### src/rtl/axi4_stream_pkt_gen.sv
// AXI4-Stream test packet generator: numbered packets of programmable length, count and gap.
// Define AXI4_STREAM_PKT_GEN_STATS_EN to add saturating word/packet/stall counters.
module axi4_stream_pkt_gen #(
   parameter int DATA_WIDTH = 32,
   parameter int USER_WIDTH = 1,
   parameter int DEST_WIDTH = 1,
   parameter int ID_WIDTH   = 1,
   parameter int LEN_WIDTH  = 16
) (
   input  logic                    clk_i,
   input  logic                    rst_i,
   input  logic                    start_i,
   input  logic                    stop_i,
   input  logic [LEN_WIDTH-1:0]    pkt_len_i,
   input  logic [LEN_WIDTH-1:0]    pkt_num_i,
   input  logic [LEN_WIDTH-1:0]    gap_i,
   output logic                    busy_o,
   output logic                    done_o,
   output logic                    pkt_tvalid_o,
   input  logic                    pkt_tready_i,
   output logic [DATA_WIDTH-1:0]   pkt_tdata_o,
   output logic [DATA_WIDTH/8-1:0] pkt_tkeep_o,
   output logic [DATA_WIDTH/8-1:0] pkt_tstrb_o,
   output logic                    pkt_tlast_o,
   output logic [USER_WIDTH-1:0]   pkt_tuser_o,
   output logic [ID_WIDTH-1:0]     pkt_tid_o,
   output logic [DEST_WIDTH-1:0]   pkt_tdest_o
`ifdef AXI4_STREAM_PKT_GEN_STATS_EN
   ,
   output logic [31:0]             words_sent_o,
   output logic [31:0]             pkts_sent_o,
   output logic [31:0]             stall_cnt_o
`endif
);

   localparam logic [LEN_WIDTH-1:0] LenOne = {{(LEN_WIDTH-1){1'b0}}, 1'b1};

   typedef enum logic [1:0] {IDLE, SEND, GAP} state_t;

   state_t               state_q;
   logic [LEN_WIDTH-1:0] len_q, num_q, gap_q, widx_q, pidx_q, gapCnt_q;
   logic                 tvalid_q, busy_q, stopPend_q;
   logic                 handshake, lastBeat, stopReq, runEnd, done_d;
   logic [31:0]          beatWord;

   // A stop seen at any point of a run (even the start cycle) is remembered until the run ends.
   assign handshake = tvalid_q && pkt_tready_i;
   assign lastBeat  = (widx_q == len_q - LenOne);
   assign stopReq   = stop_i || stopPend_q;
   assign runEnd    = ((num_q != '0) && (pidx_q + LenOne == num_q)) || stopReq;
   assign done_d    = ((state_q == SEND) && handshake && lastBeat && runEnd) ||
                      ((state_q == GAP) && stopReq);

   assign beatWord     = {16'(pidx_q), 16'(widx_q)};
   assign pkt_tvalid_o = tvalid_q;
   assign pkt_tdata_o  = DATA_WIDTH'(beatWord);
   assign pkt_tkeep_o  = '1;
   assign pkt_tstrb_o  = '1;
   assign pkt_tlast_o  = lastBeat;
   assign pkt_tuser_o  = USER_WIDTH'(widx_q == '0);
   assign pkt_tid_o    = ID_WIDTH'(pidx_q);
   assign pkt_tdest_o  = '0;
   assign busy_o       = busy_q;
   assign done_o       = done_d;

   // Main FSM; tvalid only drops on a tlast handshake, so payload holds through stalls.
   always_ff @(posedge clk_i or posedge rst_i) begin
      if (rst_i) begin
         state_q    <= IDLE;
         len_q      <= '0;
         num_q      <= '0;
         gap_q      <= '0;
         widx_q     <= '0;
         pidx_q     <= '0;
         gapCnt_q   <= '0;
         tvalid_q   <= 1'b0;
         busy_q     <= 1'b0;
         stopPend_q <= 1'b0;
      end else begin
         case (state_q)
            IDLE: begin
               if (start_i) begin
                  len_q      <= (pkt_len_i == '0) ? LenOne : pkt_len_i;
                  num_q      <= pkt_num_i;
                  gap_q      <= gap_i;
                  widx_q     <= '0;
                  pidx_q     <= '0;
                  gapCnt_q   <= '0;
                  stopPend_q <= stop_i;
                  tvalid_q   <= 1'b1;
                  busy_q     <= 1'b1;
                  state_q    <= SEND;
               end
            end
            SEND: begin
               if (stop_i) stopPend_q <= 1'b1;
               if (handshake) begin
                  if (lastBeat) begin
                     widx_q <= '0;
                     pidx_q <= pidx_q + LenOne;
                     if (runEnd) begin
                        state_q    <= IDLE;
                        tvalid_q   <= 1'b0;
                        busy_q     <= 1'b0;
                        stopPend_q <= 1'b0;
                     end else if (gap_q != '0) begin
                        state_q  <= GAP;
                        tvalid_q <= 1'b0;
                        gapCnt_q <= '0;
                     end
                  end else begin
                     widx_q <= widx_q + LenOne;
                  end
               end
            end
            GAP: begin
               if (stopReq) begin
                  state_q    <= IDLE;
                  busy_q     <= 1'b0;
                  stopPend_q <= 1'b0;
               end else if (gapCnt_q == gap_q - LenOne) begin
                  state_q  <= SEND;
                  tvalid_q <= 1'b1;
               end else begin
                  gapCnt_q <= gapCnt_q + LenOne;
               end
            end
            default: state_q <= IDLE;
         endcase
      end
   end

`ifdef AXI4_STREAM_PKT_GEN_STATS_EN
   logic [31:0] words_q, pkts_q, stalls_q;

   // Run statistics, cleared by each accepted start and saturating rather than wrapping.
   always_ff @(posedge clk_i or posedge rst_i) begin
      if (rst_i) begin
         words_q  <= '0;
         pkts_q   <= '0;
         stalls_q <= '0;
      end else if ((state_q == IDLE) && start_i) begin
         words_q  <= '0;
         pkts_q   <= '0;
         stalls_q <= '0;
      end else begin
         if (handshake && (words_q != '1)) words_q <= words_q + 32'd1;
         if (handshake && lastBeat && (pkts_q != '1)) pkts_q <= pkts_q + 32'd1;
         if (tvalid_q && !pkt_tready_i && (stalls_q != '1)) stalls_q <= stalls_q + 32'd1;
      end
   end

   assign words_sent_o = words_q;
   assign pkts_sent_o  = pkts_q;
   assign stall_cnt_o  = stalls_q;
`endif

endmodule

### config.mk
export PLATFORM = asap7
export DESIGN_NAME = axi4_stream_pkt_gen
export DESIGN_NICKNAME = d
export VERILOG_FILES = /design/src/rtl/axi4_stream_pkt_gen.sv
export SDC_FILE = /design/constraint.sdc
export NUM_CORES = 1
export LEC_CHECK = 0
export BUFFER_PORTS_ARGS = -buffer_cell BUFx4_ASAP7_75t_R
export CELL_PAD_IN_SITES_DETAIL_PLACEMENT = 0
export CELL_PAD_IN_SITES_GLOBAL_PLACEMENT = 2
export CORE_MARGIN = 2.5
export CORE_UTILIZATION = 36
export CORNER = TC
export DETAILED_ROUTE_END_ITERATION = 10
export PLACE_DENSITY = 0.86
export SLEW_MARGIN = 40
export SYNTH_ARGS = -nofsm -noshare
export SYNTH_HDL_FRONTEND = slang
export SYNTH_SLANG_ARGS = --single-unit
export TNS_END_PERCENT = 10
### constraint.sdc
# times in ps, capacitances in fF
create_clock -name clk_i -period 420 [get_ports clk_i]
set_clock_uncertainty 10 [all_clocks]
set_input_delay 0 -clock clk_i [delete_from_list [all_inputs] [get_ports clk_i]]
set_output_delay 0 -clock clk_i [all_outputs]
set_load 1 [all_outputs]
==> metrics.cfg, run 1 <==
[synthesis]
synth_comb_area_leader = simple AND/OR/NAND/NOR gates
yosys.area_share.simple = 0.260
ys_warn_count = 1
synth_area_um2 = 102
synthXorXnorAreaFrac = 0.0853
synth.distinct_cells = 44
synth_cells = 750
yosysSeqAreaShare = 0.376
ys_ff_latch = 101
synthFlopType = DFFASRHQNx1
syn_area_per_cell_um2 = 0.136
async_flop_share = 1.00
synth-adder-area-share = 0.00129
synth-compound-area-share = 0.202

[clocking]
cts.clk_slew.worst_paths_ps = 32
insertion_delay_ps = 70
cts_buffer_depth = 2
cts_tree = built
root_buffer = BUFx4
cts_sinks = 101
cts_max_level = 3
cts_buffers = 9

[worst_setup_path]
cp_slowest_cell = DFFASRHQNx1
criticalPathCategory = reg -> out
crit_family = simple AND/OR/NAND/NOR gates
cpPeakStageDelay_ps = 67
critPathLaunchType = flop
crit_chain = AND5x2 > AND5x1 > XNOR2x2 > OR5x1 > OR4x1 > BUFx3 > BUFx6f > AO21x1 > BUFx3 > NOR3x2 > BUFx6f
worst-r2r-setup-slack_ps = -43
crit_path_end_kind = output pin
cp.buffers_inverters = 4
crit_required_ps = 410
r2r_cells = 11
cp.depth = 11
worstPathArrival_ps = 472
crit_fanout = 6

[timing]
fin_ws_ps = -61.7
worst_pin_slew_ps = 104
setup_viol = 51
rsz0062_at_grt = true
post-route-period-util = 1.15
final_max_slew_viol_count = 0
max_freq_mhz = 2080
fin_crit_ps = 482
relSlewSlack = 0.676
finalHoldViolations = 0

[job]
cap_violations = 0

[power]
seqPwrFrac = 0.294
power_switching_uw = 585
cellInternalPower_uw = 936
p_sw_frac = 0.385
comb_power_share = 0.596
power_frac_clock = 0.110
ir_worst_vdd_v = 0.00313
power_density_nw_per_um2 = 10600
power.leakage_uw = 0.122

[route]
vias = 8578
first_pass_iters = 3
avgRoutedWirePerCell_um = 1.93
ant_nets = 0
drc_errors = 0
via_per_inst = 6.34
routed_wl_mm = 2.61
drt_iter0_drc = 125

[place]
dpl.cell_count = 1129
place_area_um2 = 126
place.gp.congestion = 0.554
numPortBuffers = 90
pre_cts_ws_ps = -26.8
dp_hpwl_mm = 1.94

[global_route]
grt_usage = 0.0652
grt_pass1_wl_mm = 4.11
grt_pass1_vias = 8074
overflow = 0
grt_max_degree = 34

[outcome]
violations = negative setup slack
status = finished, violations left

[worst_hold_path]
min_path_cells = 5
hp-class = in -> reg

[die]
rows = 61
die_area_um2 = 476
fp.dieH_um = 21.8
initial_core_util = 0.369
io_pins = 100
coreArea_um2 = 276
die_w_um = 21.8

[final_layout]
finish.net_count = 1278
n_fill_cell = 1517
diodes = 0
finalInstanceArea_um2 = 144
syn_to_final_growth_pct = 41.1
layoutNonFillerInstCount = 1352
drive_gt1_frac = 0.489

worst paths after layout:
path                           from          end
min reg2reg                  busy_o       busy_o
max reg2reg                len_q[4]  gapCnt_q[5]
min in group asynchronous     rst_i     len_q[9]
max                        len_q[4]       done_o
min                          stop_i   stopPend_q
max in group asynchronous     rst_i    gap_q[13]
synthesized netlist by cell type (3+ instances only):
cell / instances / area share
OA211x2: 5 / 0.0057
NOR3x1: 9 / 0.014
AOI21x1: 14 / 0.016
OA21x2: 73 / 0.073
XNOR2x2: 33 / 0.052
AOI211x1: 5 / 0.0086
XOR2x2: 20 / 0.032
AO32x1: 10 / 0.011
NAND2x1: 72 / 0.062
NOR2x1: 25 / 0.021
OAI21x1: 12 / 0.014
AND3x1: 33 / 0.028
DFFASRHQNx1: 101 / 0.38
BUFx2: 41 / 0.029
BUFx3: 4 / 0.0034
OR5x1: 10 / 0.011
OR3x1: 31 / 0.027
NAND3x1: 3 / 0.0047
INVx1: 78 / 0.034
OR2x2: 11 / 0.0095
BUFx6f: 6 / 0.0086
AND5x1: 10 / 0.011
AND4x1: 20 / 0.020
AO21x1: 53 / 0.046
OR4x1: 21 / 0.021
AO221x1: 10 / 0.014
AND2x2: 23 / 0.020
flip-flops by register name, indices dropped and copies added, names as in the netlist:
register,cells
stopPend_q,1
num_q,16
gap_q,16
busy_o,1
gapCnt_q,16
pidx_q,16
len_q,16
widx_q,16
pkt_tvalid_o,1
state_q,2
power by group through the flow:
stage | logic (uW) | clock network [uW] | registers, uW
2_1_floorplan | 586 | 0 | 476
3_3_place_gp | 791 | 0 | 455
3_5_place_dp | 798 | 0 | 456
4_1_cts | 903 | 172 | 447
5_1_grt | 951 | 180 | 454
6_report | 906 | 168 | 447
worst min-delay path: cells and delay by family:
family | cells | cell delay [ps]
buf+inv | 2 | 42
compound gates | 3 | 57
per-layer routing:
metal | wire length (um) | part of all wire | vias up | global-route usage
M5 | 108 | 0.041 | 0 | 0.0200
M3 | 1280 | 0.49 | 335 | 0.133
M4 | 181 | 0.069 | 68 | 0.0153
M6 | 0 | 0 | 0 | 0
M7 | 0 | 0 | - | 0
M1 | - | - | 3443 | -
M2 | 1040 | 0.40 | 4732 | 0.148
placed cells by master (no fill, tap or decap), types with 14 or more instances in the layout:
cell type / netlist / routed
AND2x2: 23 / 23
AND3x1: 33 / 33
AND4x1: 20 / 20
AO21x1: 53 / 53
AOI21x1: 14 / 14
BUFx2: 41 / 199
BUFx3: 4 / 102
BUFx4: 0 / 98
DFFASRHQNx1: 101 / 101
INVx1: 78 / 77
NAND2x1: 72 / 72
NOR2x1: 25 / 25
OA21x2: 73 / 73
OR3x1: 31 / 31
OR4x1: 21 / 21
TIEHIx1: 1 / 109
XNOR2x2: 33 / 33
XOR2x2: 20 / 20
what timing repair did:
action / CTS / global route
hold endpoints to repair: 153 / 0
gates cloned: 0 / 1
setup buffers: 5 / 2
pin swaps: 12 / 11
gates resized for setup: 4 / 3
hold buffers: 199 / 0
endpoints found under the setup margin: 49 / 51
cell type report:
class	count	area [um2]	area share
Tie cell	110	4.81	0.0335
Multi-Input combinational cell	519	56.0	0.390
Clock inverter	6	1.09	0.00762
Timing Repair Buffer	406	35.3	0.246
Inverter	78	3.44	0.0240
Tap cell	122	3.56	0.0248
Clock buffer	10	1.09	0.00762
Sequential cell	101	38.3	0.267
cell families (layout without fill, tap and decap cells):
group,Yosys count,after routing
buffers and inverters,129,500
AND/OR/NAND/NOR,273,273
AO/OA/AOI/OAI,190,191
other,2,110
adder cells (fa/ha/maj),1,1
flip-flops,101,101
XOR/XNOR,54,54
stage by stage:
step	hold WS (ps)	utilization	TNS, ps	total power, uW
6_report	3.58	0.521	-1569	1520
2_1_floorplan	0.673	-	-436	1060
4_1_cts	1.01	0.519	-1243	1520
3_5_place_dp	1.26	0.456	-664	1250
3_3_place_gp	24.7	0.453	-431	1250
5_1_grt	1.99	0.521	-2267	1590
No activity file was read; power rests on OpenSTA's default activity.
==> run 2: changes to the inputs <==
--- a/config.mk
+++ b/config.mk
@@ -12,7 +12,9 @@
 export CORE_UTILIZATION = 36
 export CORNER = TC
 export DETAILED_ROUTE_END_ITERATION = 10
+export GPL_ROUTABILITY_DRIVEN = 0
 export PLACE_DENSITY = 0.86
+export RECOVER_POWER = 100
 export SLEW_MARGIN = 40
 export SYNTH_ARGS = -nofsm -noshare
 export SYNTH_HDL_FRONTEND = slang
==> run 2 against run 1 <==
Effect of this change:
- the flow still finishes with violations (negative setup slack)
- wire length is 0.12% lower
- hold slack got worse by 0.43 ps
- non-clock buffer count did not move
- final area decreased by 0.83%
- power fell by 0.68%
- sequential cell count stayed put
- via count rose by 0.64%
- sequential share of layout area up 0.22 points
- cell count stayed put
- largest cell class unchanged
- largest power group unchanged
- highest routed layer unchanged
==> metrics.cfg, run 2 (synthesis gave the netlist of run 1 again) <==
[route]
first_pass_iters = 3  ; unchanged
ant_nets = 0  ; unchanged
vias = 8633  ; +0.64%
routed.top_layer = M5
routed_wl_mm = 2.60  ; -0.12%
avgRoutedWirePerCell_um = 1.92  ; -0.12%
drc_errors = 0  ; unchanged
via_per_inst = 6.39  ; +0.64%
drt_iter0_drc = 125  ; unchanged
wl_m2_mm = 1.03  ; -0.77%
wl_m3_mm = 1.28  ; +0.16%
route.m4.wl_um = 184  ; +1.7%

[clocking]
cts_buffer_depth = 2  ; unchanged
cts_sinks = 101  ; unchanged
cts.clk_slew.worst_paths_ps = 32  ; about the same
insertion_delay_ps = 70  ; about the same
cts_buffers = 9  ; unchanged
cts_tree = built
root_buffer = BUFx4
cts_max_level = 3  ; unchanged

[timing]
rsz0062_at_grt = true
max_freq_mhz = 2080  ; about the same
fin_ws_ps = -61.8  ; -0.0800 ps
post-route-period-util = 1.15  ; about the same
finalHoldViolations = 0  ; unchanged
final_max_slew_viol_count = 0  ; unchanged
worst_pin_slew_ps = 148  ; +44.3 ps
relSlewSlack = 0.538  ; -0.138
whs_ps = 3.15  ; -0.432 ps
fin_crit_ps = 482  ; +0.0800 ps
final.setup.tns_ps = -1579  ; -10.5 ps
setup_viol = 51  ; unchanged

[die]
coreArea_um2 = 276  ; unchanged
initial_core_util = 0.369  ; unchanged
rows = 61  ; unchanged
die_w_um = 21.8  ; unchanged
fp.dieH_um = 21.8  ; unchanged
io_pins = 100  ; unchanged
die_area_um2 = 476  ; unchanged

[outcome]
violations = negative setup slack
status = finished, violations left

[worst_hold_path]
hp-class = in -> reg
min_from = stop_i

[place]
numPortBuffers = 90  ; unchanged
dpl.cell_count = 1129  ; unchanged
dp_hpwl_mm = 1.94  ; unchanged

[power]
power_density_nw_per_um2 = 10600  ; +0.15%
ir_worst_vdd_v = 0.00309  ; -1.2%
power.leakage_uw = 0.119  ; -2.5%

[final_layout]
diodes = 0  ; unchanged
regArea_um2 = 38.3  ; unchanged
syn_to_final_growth_pct = 39.9
final_cell_mix = BUFx2 (229), TIEHIx1 (109), DFFASRHQNx1 (101), BUFx4 (98)
drive_gt1_frac = 0.489  ; unchanged
n_fill_cell = 1536  ; +1.3%
finish.net_count = 1278  ; unchanged
layoutNonFillerInstCount = 1352  ; unchanged
multi_input_area_um2 = 56.0  ; unchanged
final_common_cell = BUFx2

[worst_setup_path]
cp_slowest_cell = DFFASRHQNx1
crit_path_end_kind = output pin
crit_chain = AND5x2 > AND5x1 > XNOR2x2 > OR5x1 > OR4x1 > BUFx3 > BUFx6f > AO21x1 > BUFx3 > NOR3x2 > BUFx6f
r2r-start = len_q[2]
crit_required_ps = 410  ; about the same
cpPeakStageDelay_ps = 68  ; about the same
worstSetupStartpoint = len_q[2]
criticalPathCategory = reg -> out
critPathLaunchType = flop
crit_fanout = 6  ; unchanged
worstPathArrival_ps = 472  ; about the same

[job]
cap_violations = 0  ; unchanged

[global_route]
grt_usage = 0.0652  ; unchanged
grt_pass1_wl_mm = 4.11  ; unchanged
grt_pass1_vias = 8074  ; unchanged
grt_max_degree = 34  ; unchanged
overflow = 0  ; unchanged

## run 2: cell count changes in the layout (fill, tap and decap cells not counted)
cell / change
BUFx6f: -2
BUFx16f: -2
BUFx3: -25
BUFx12f: -1
BUFx2: +30
## run 2: path summary, 6_finish.rpt
check	endpoint	cells past startpoint	slack (ps)
worst max register to register	gapCnt_q[5]	11	-43
worst max-delay path	done_o	11	-62
max in group asynchronous	pidx_q[7]	9	244
worst min register to register	busy_o	1	49
min in group asynchronous	len_q[9]	7	6
worst min-delay path	stopPend_q	5	3
## run 2: repair_timing
action	in CTS	in global routing
hold buffers	199	0
endpoints found under the setup margin	49	51
endpoints found under the hold margin	153	0
gates cloned	0	1
setup buffers	5	2
pin swaps	12	11
gates resized for setup	4	3
## run 2: layer usage
metal  vias to the layer above  global-route usage
M3                         364               0.133
M6                           0                   0
M1                        3443                   -
M5                           0              0.0200
M4                          70              0.0153
M7                           -                   0
M2                        4756               0.148
## run 2: area by class of cell
class / instances / area share
flip-flops and latches: 101 / 0.269
inverters: 78 / 0.0242
clock inverters: 6 / 0.00768
clock buffers: 10 / 0.00768
repair buffers: 406 / 0.239
well taps: 122 / 0.0250
tie cells: 110 / 0.0338
multi-input cells: 519 / 0.393
## run 2: metrics by stage
stage	cell area [um2]	setup slack, ps	util	power [uW]
global placement	125	-23.9	0.453	1250
floorplan	107	-28.4	-	1060
global route	142	-79.7	0.516	1570
CTS	143	-66.5	0.519	1520
detailed placement	126	-26.8	0.456	1250
finish	142	-61.8	0.516	1510
## run 2: report_power, final
part           internal [uW]  total [uW]  switching (uW)
sequential               364         447            82.5
clock                   57.0         168             111
combinational            506         897             391
total                    927        1510             584
## run 2: critical path, delay by kind of cell, from the launching register on
kind            cells  cell delay, ps
buf+inv             4              84
compound gates      1              22
xor+xnor            1              36
simple gates        5             191
flops               1              68
==> run 3: changes to the inputs <==
--- a/config.mk
+++ b/config.mk
@@ -8,6 +8,7 @@
 export BUFFER_PORTS_ARGS = -buffer_cell BUFx4_ASAP7_75t_R
 export CELL_PAD_IN_SITES_DETAIL_PLACEMENT = 0
 export CELL_PAD_IN_SITES_GLOBAL_PLACEMENT = 2
+export CORE_ASPECT_RATIO = 0.6
 export CORE_MARGIN = 2.5
 export CORE_UTILIZATION = 36
 export CORNER = TC
==> run 3 against run 2 <==
Effect of this change:
- the flow still finishes with violations (negative setup slack)
- largest cell class unchanged
- wire length shrank 0.15%
- clock-buffer cell count is 2 higher
- sequential power hardly changed
- power grew 2.1%
- largest power group unchanged
- core utilization fell by 1.6 points
- sequential share of layout area grew 0.94 points
- sequential cell count is the same
- die area rose by 1.2%
- first-iteration DRC count up 54%
==> metrics.cfg, run 3 (synthesis gave the netlist of run 1 again) <==
[clocking]
cts_tree = built
cts_max_level = 3  ; unchanged
insertion_delay_ps = 59  ; -11 ps
cts_sinks = 101  ; unchanged
root_buffer = BUFx8
cts_buffer_depth = 2  ; unchanged
cts_buffers = 9  ; unchanged
cts.clk_slew.worst_paths_ps = 19  ; -13 ps

[route]
ant_nets = 0  ; unchanged
routed.top_layer = M5
drc_errors = 0  ; unchanged
vias = 8617  ; -0.19%
drt_iter0_drc = 193  ; +54%
avgRoutedWirePerCell_um = 2.05  ; +6.3%
wl_m2_mm = 1.09  ; +5.4%
via_per_inst = 6.79  ; +6.3%
wl_m3_mm = 1.16  ; -9.2%
first_pass_iters = 4  ; +1
route.m4.wl_um = 240  ; +30%
routed_wl_mm = 2.60  ; -0.15%

[die]
die_area_um2 = 481  ; +1.2%
coreArea_um2 = 275  ; -0.33%
die_w_um = 26.7  ; +22%
fp.dieH_um = 18.0  ; -17%
io_pins = 100  ; unchanged
initial_core_util = 0.370  ; +0.00123
rows = 47  ; -23%

[timing]
fin_crit_ps = 466  ; -15.6 ps
fin_ws_ps = -46.2  ; +15.6 ps
whs_ps = 6.59  ; +3.45 ps
relSlewSlack = 0.483  ; -0.0552
setup_viol = 55  ; +7.8%
finalHoldViolations = 0  ; unchanged
worst_pin_slew_ps = 166  ; +17.7 ps
final_max_slew_viol_count = 0  ; unchanged
rsz0062_at_grt = true
post-route-period-util = 1.11  ; -0.0371
max_freq_mhz = 2150  ; +3.3%
final.setup.tns_ps = -1758  ; -178 ps

[worst_setup_path]
cp_slowest_cell = DFFASRHQNx1
cpPeakStageDelay_ps = 63  ; -5 ps
criticalPathCategory = reg -> reg
crit_required_ps = 463  ; +53 ps
crit_family = simple AND/OR/NAND/NOR gates
crit_path_end_kind = flop
crit_chain = AND5x2 > AND5x1 > XNOR2x2 > OR5x1 > OR4x1 > BUFx3 > BUFx6f > AO221x1 > AO211x2 > AO221x2
critPathLaunchType = flop
worstPathArrival_ps = 509  ; +37 ps
cp.buffers_inverters = 2  ; -2
crit_fanout = 16  ; +10

[place]
numPortBuffers = 90  ; unchanged
dp_hpwl_mm = 1.98  ; +2.0%

[power]
power_uw = 1540  ; +2.1%
comb_power_share = 0.584  ; -0.009
power.leakage_uw = 0.116  ; -2.7%
p_sw_frac = 0.374  ; -0.0127
power_density_nw_per_um2 = 11200  ; +5.6%
ir_worst_vdd_v = 0.00391  ; +27%
seqPwrFrac = 0.291  ; -0.005
cellInternalPower_uw = 966  ; +4.2%
power_frac_clock = 0.125  ; +0.014
power_switching_uw = 576  ; -1.3%

[global_route]
grt_pass1_wl_mm = 4.03  ; -1.9%
grt_max_degree = 59  ; +74%
grt_pass1_vias = 7880  ; -2.4%
grt_usage = 0.0652  ; about the same
overflow = 0  ; unchanged

[final_layout]
diodes = 0  ; unchanged
drive_gt1_frac = 0.465  ; -0.0235
regArea_um2 = 38.3  ; unchanged
n_fill_cell = 1447  ; -5.8%
final_common_cell = BUFx2
syn_to_final_growth_pct = 35.2
final_cell_mix = BUFx2 (179), TIEHIx1 (109), DFFASRHQNx1 (101), BUFx4 (89), INVx1 (78)
multi_input_area_um2 = 55.8  ; -0.39%
finish.net_count = 1225  ; -4.1%

[worst_hold_path]
hp-class = in -> reg

[outcome]
status = finished, violations left
violations = negative setup slack

[job]
cap_violations = 0  ; unchanged

[run 3: changes by cell type in the layout (fill, tap and decap cells not counted), moves of 2 or more]
cell          change
BUFx2            -50
BUFx4             -9
BUFx8             +8
CKINVDCx6p67      -2
INVx4             -2
[run 3: power by group through the flow]
stage / combinational, uW / sequential (uW) / clock [uW]
6_report: 901 / 449 / 192
3_5_place_dp: 807 / 456 / 0
5_1_grt: 944 / 456 / 204
2_1_floorplan: 586 / 476 / 0
4_1_cts: 906 / 450 / 196
3_3_place_gp: 804 / 455 / 0
[run 3: final cells by class]
type,instances,share of cell area
clock inverters,3,0.00180
repair buffers,354,0.221
well taps,94,0.0199
multi-input cells,518,0.405
inverters,78,0.0248
tie cells,110,0.0350
clock buffers,12,0.0140
flip-flops and latches,101,0.278
[run 3: layer usage]
layer / track usage / vias to the layer above
M7: 0 / -
M6: 0 / 0
M5: 0.0168 / 0
M4: 0.0286 / 97
M3: 0.119 / 446
M2: 0.155 / 4742
M1: - / 3332
[run 3: what timing repair did]
item	CTS	global route
pin swaps	12	7
resized for setup	8	1
endpoints found under the setup margin	45	55
cloned	1	0
hold buffers	146	2
setup buffers	7	1
hold endpoints to repair	105	10
[run 3: per-stage QoR]
step	util	area, um2	std cells	worst slack, ps
4_1_cts	0.501	138	1265	-39.2
6_report	0.501	138	1270	-46.2
2_1_floorplan	-	107	858	-28.4
5_1_grt	0.501	138	1270	-54.2
3_3_place_gp	0.451	124	1096	-24.3
3_5_place_dp	0.451	124	1096	-27.3
[run 3: final timing paths]
kind	start	end	slack, ps	cells after the start
max	len_q[3]	gapCnt_q[1]	-46	10
min	pkt_tready_i	stopPend_q	7	4
max reg2reg	len_q[3]	gapCnt_q[1]	-46	10
min reg2reg	busy_o	busy_o	47	1
max in group asynchronous	rst_i	widx_q[11]	182	8
min in group asynchronous	rst_i	num_q[4]	27	6
[run 3: worst register-to-register path: stages, from the launching register on]
cell         delay [ps]
DFFASRHQNx1          63
AND5x2               54
AND5x1               48
XNOR2x2              36
OR5x1                37
OR4x1                47
BUFx3                26
BUFx6f               19
AO221x1              32
AO211x2              44
AO221x2              46
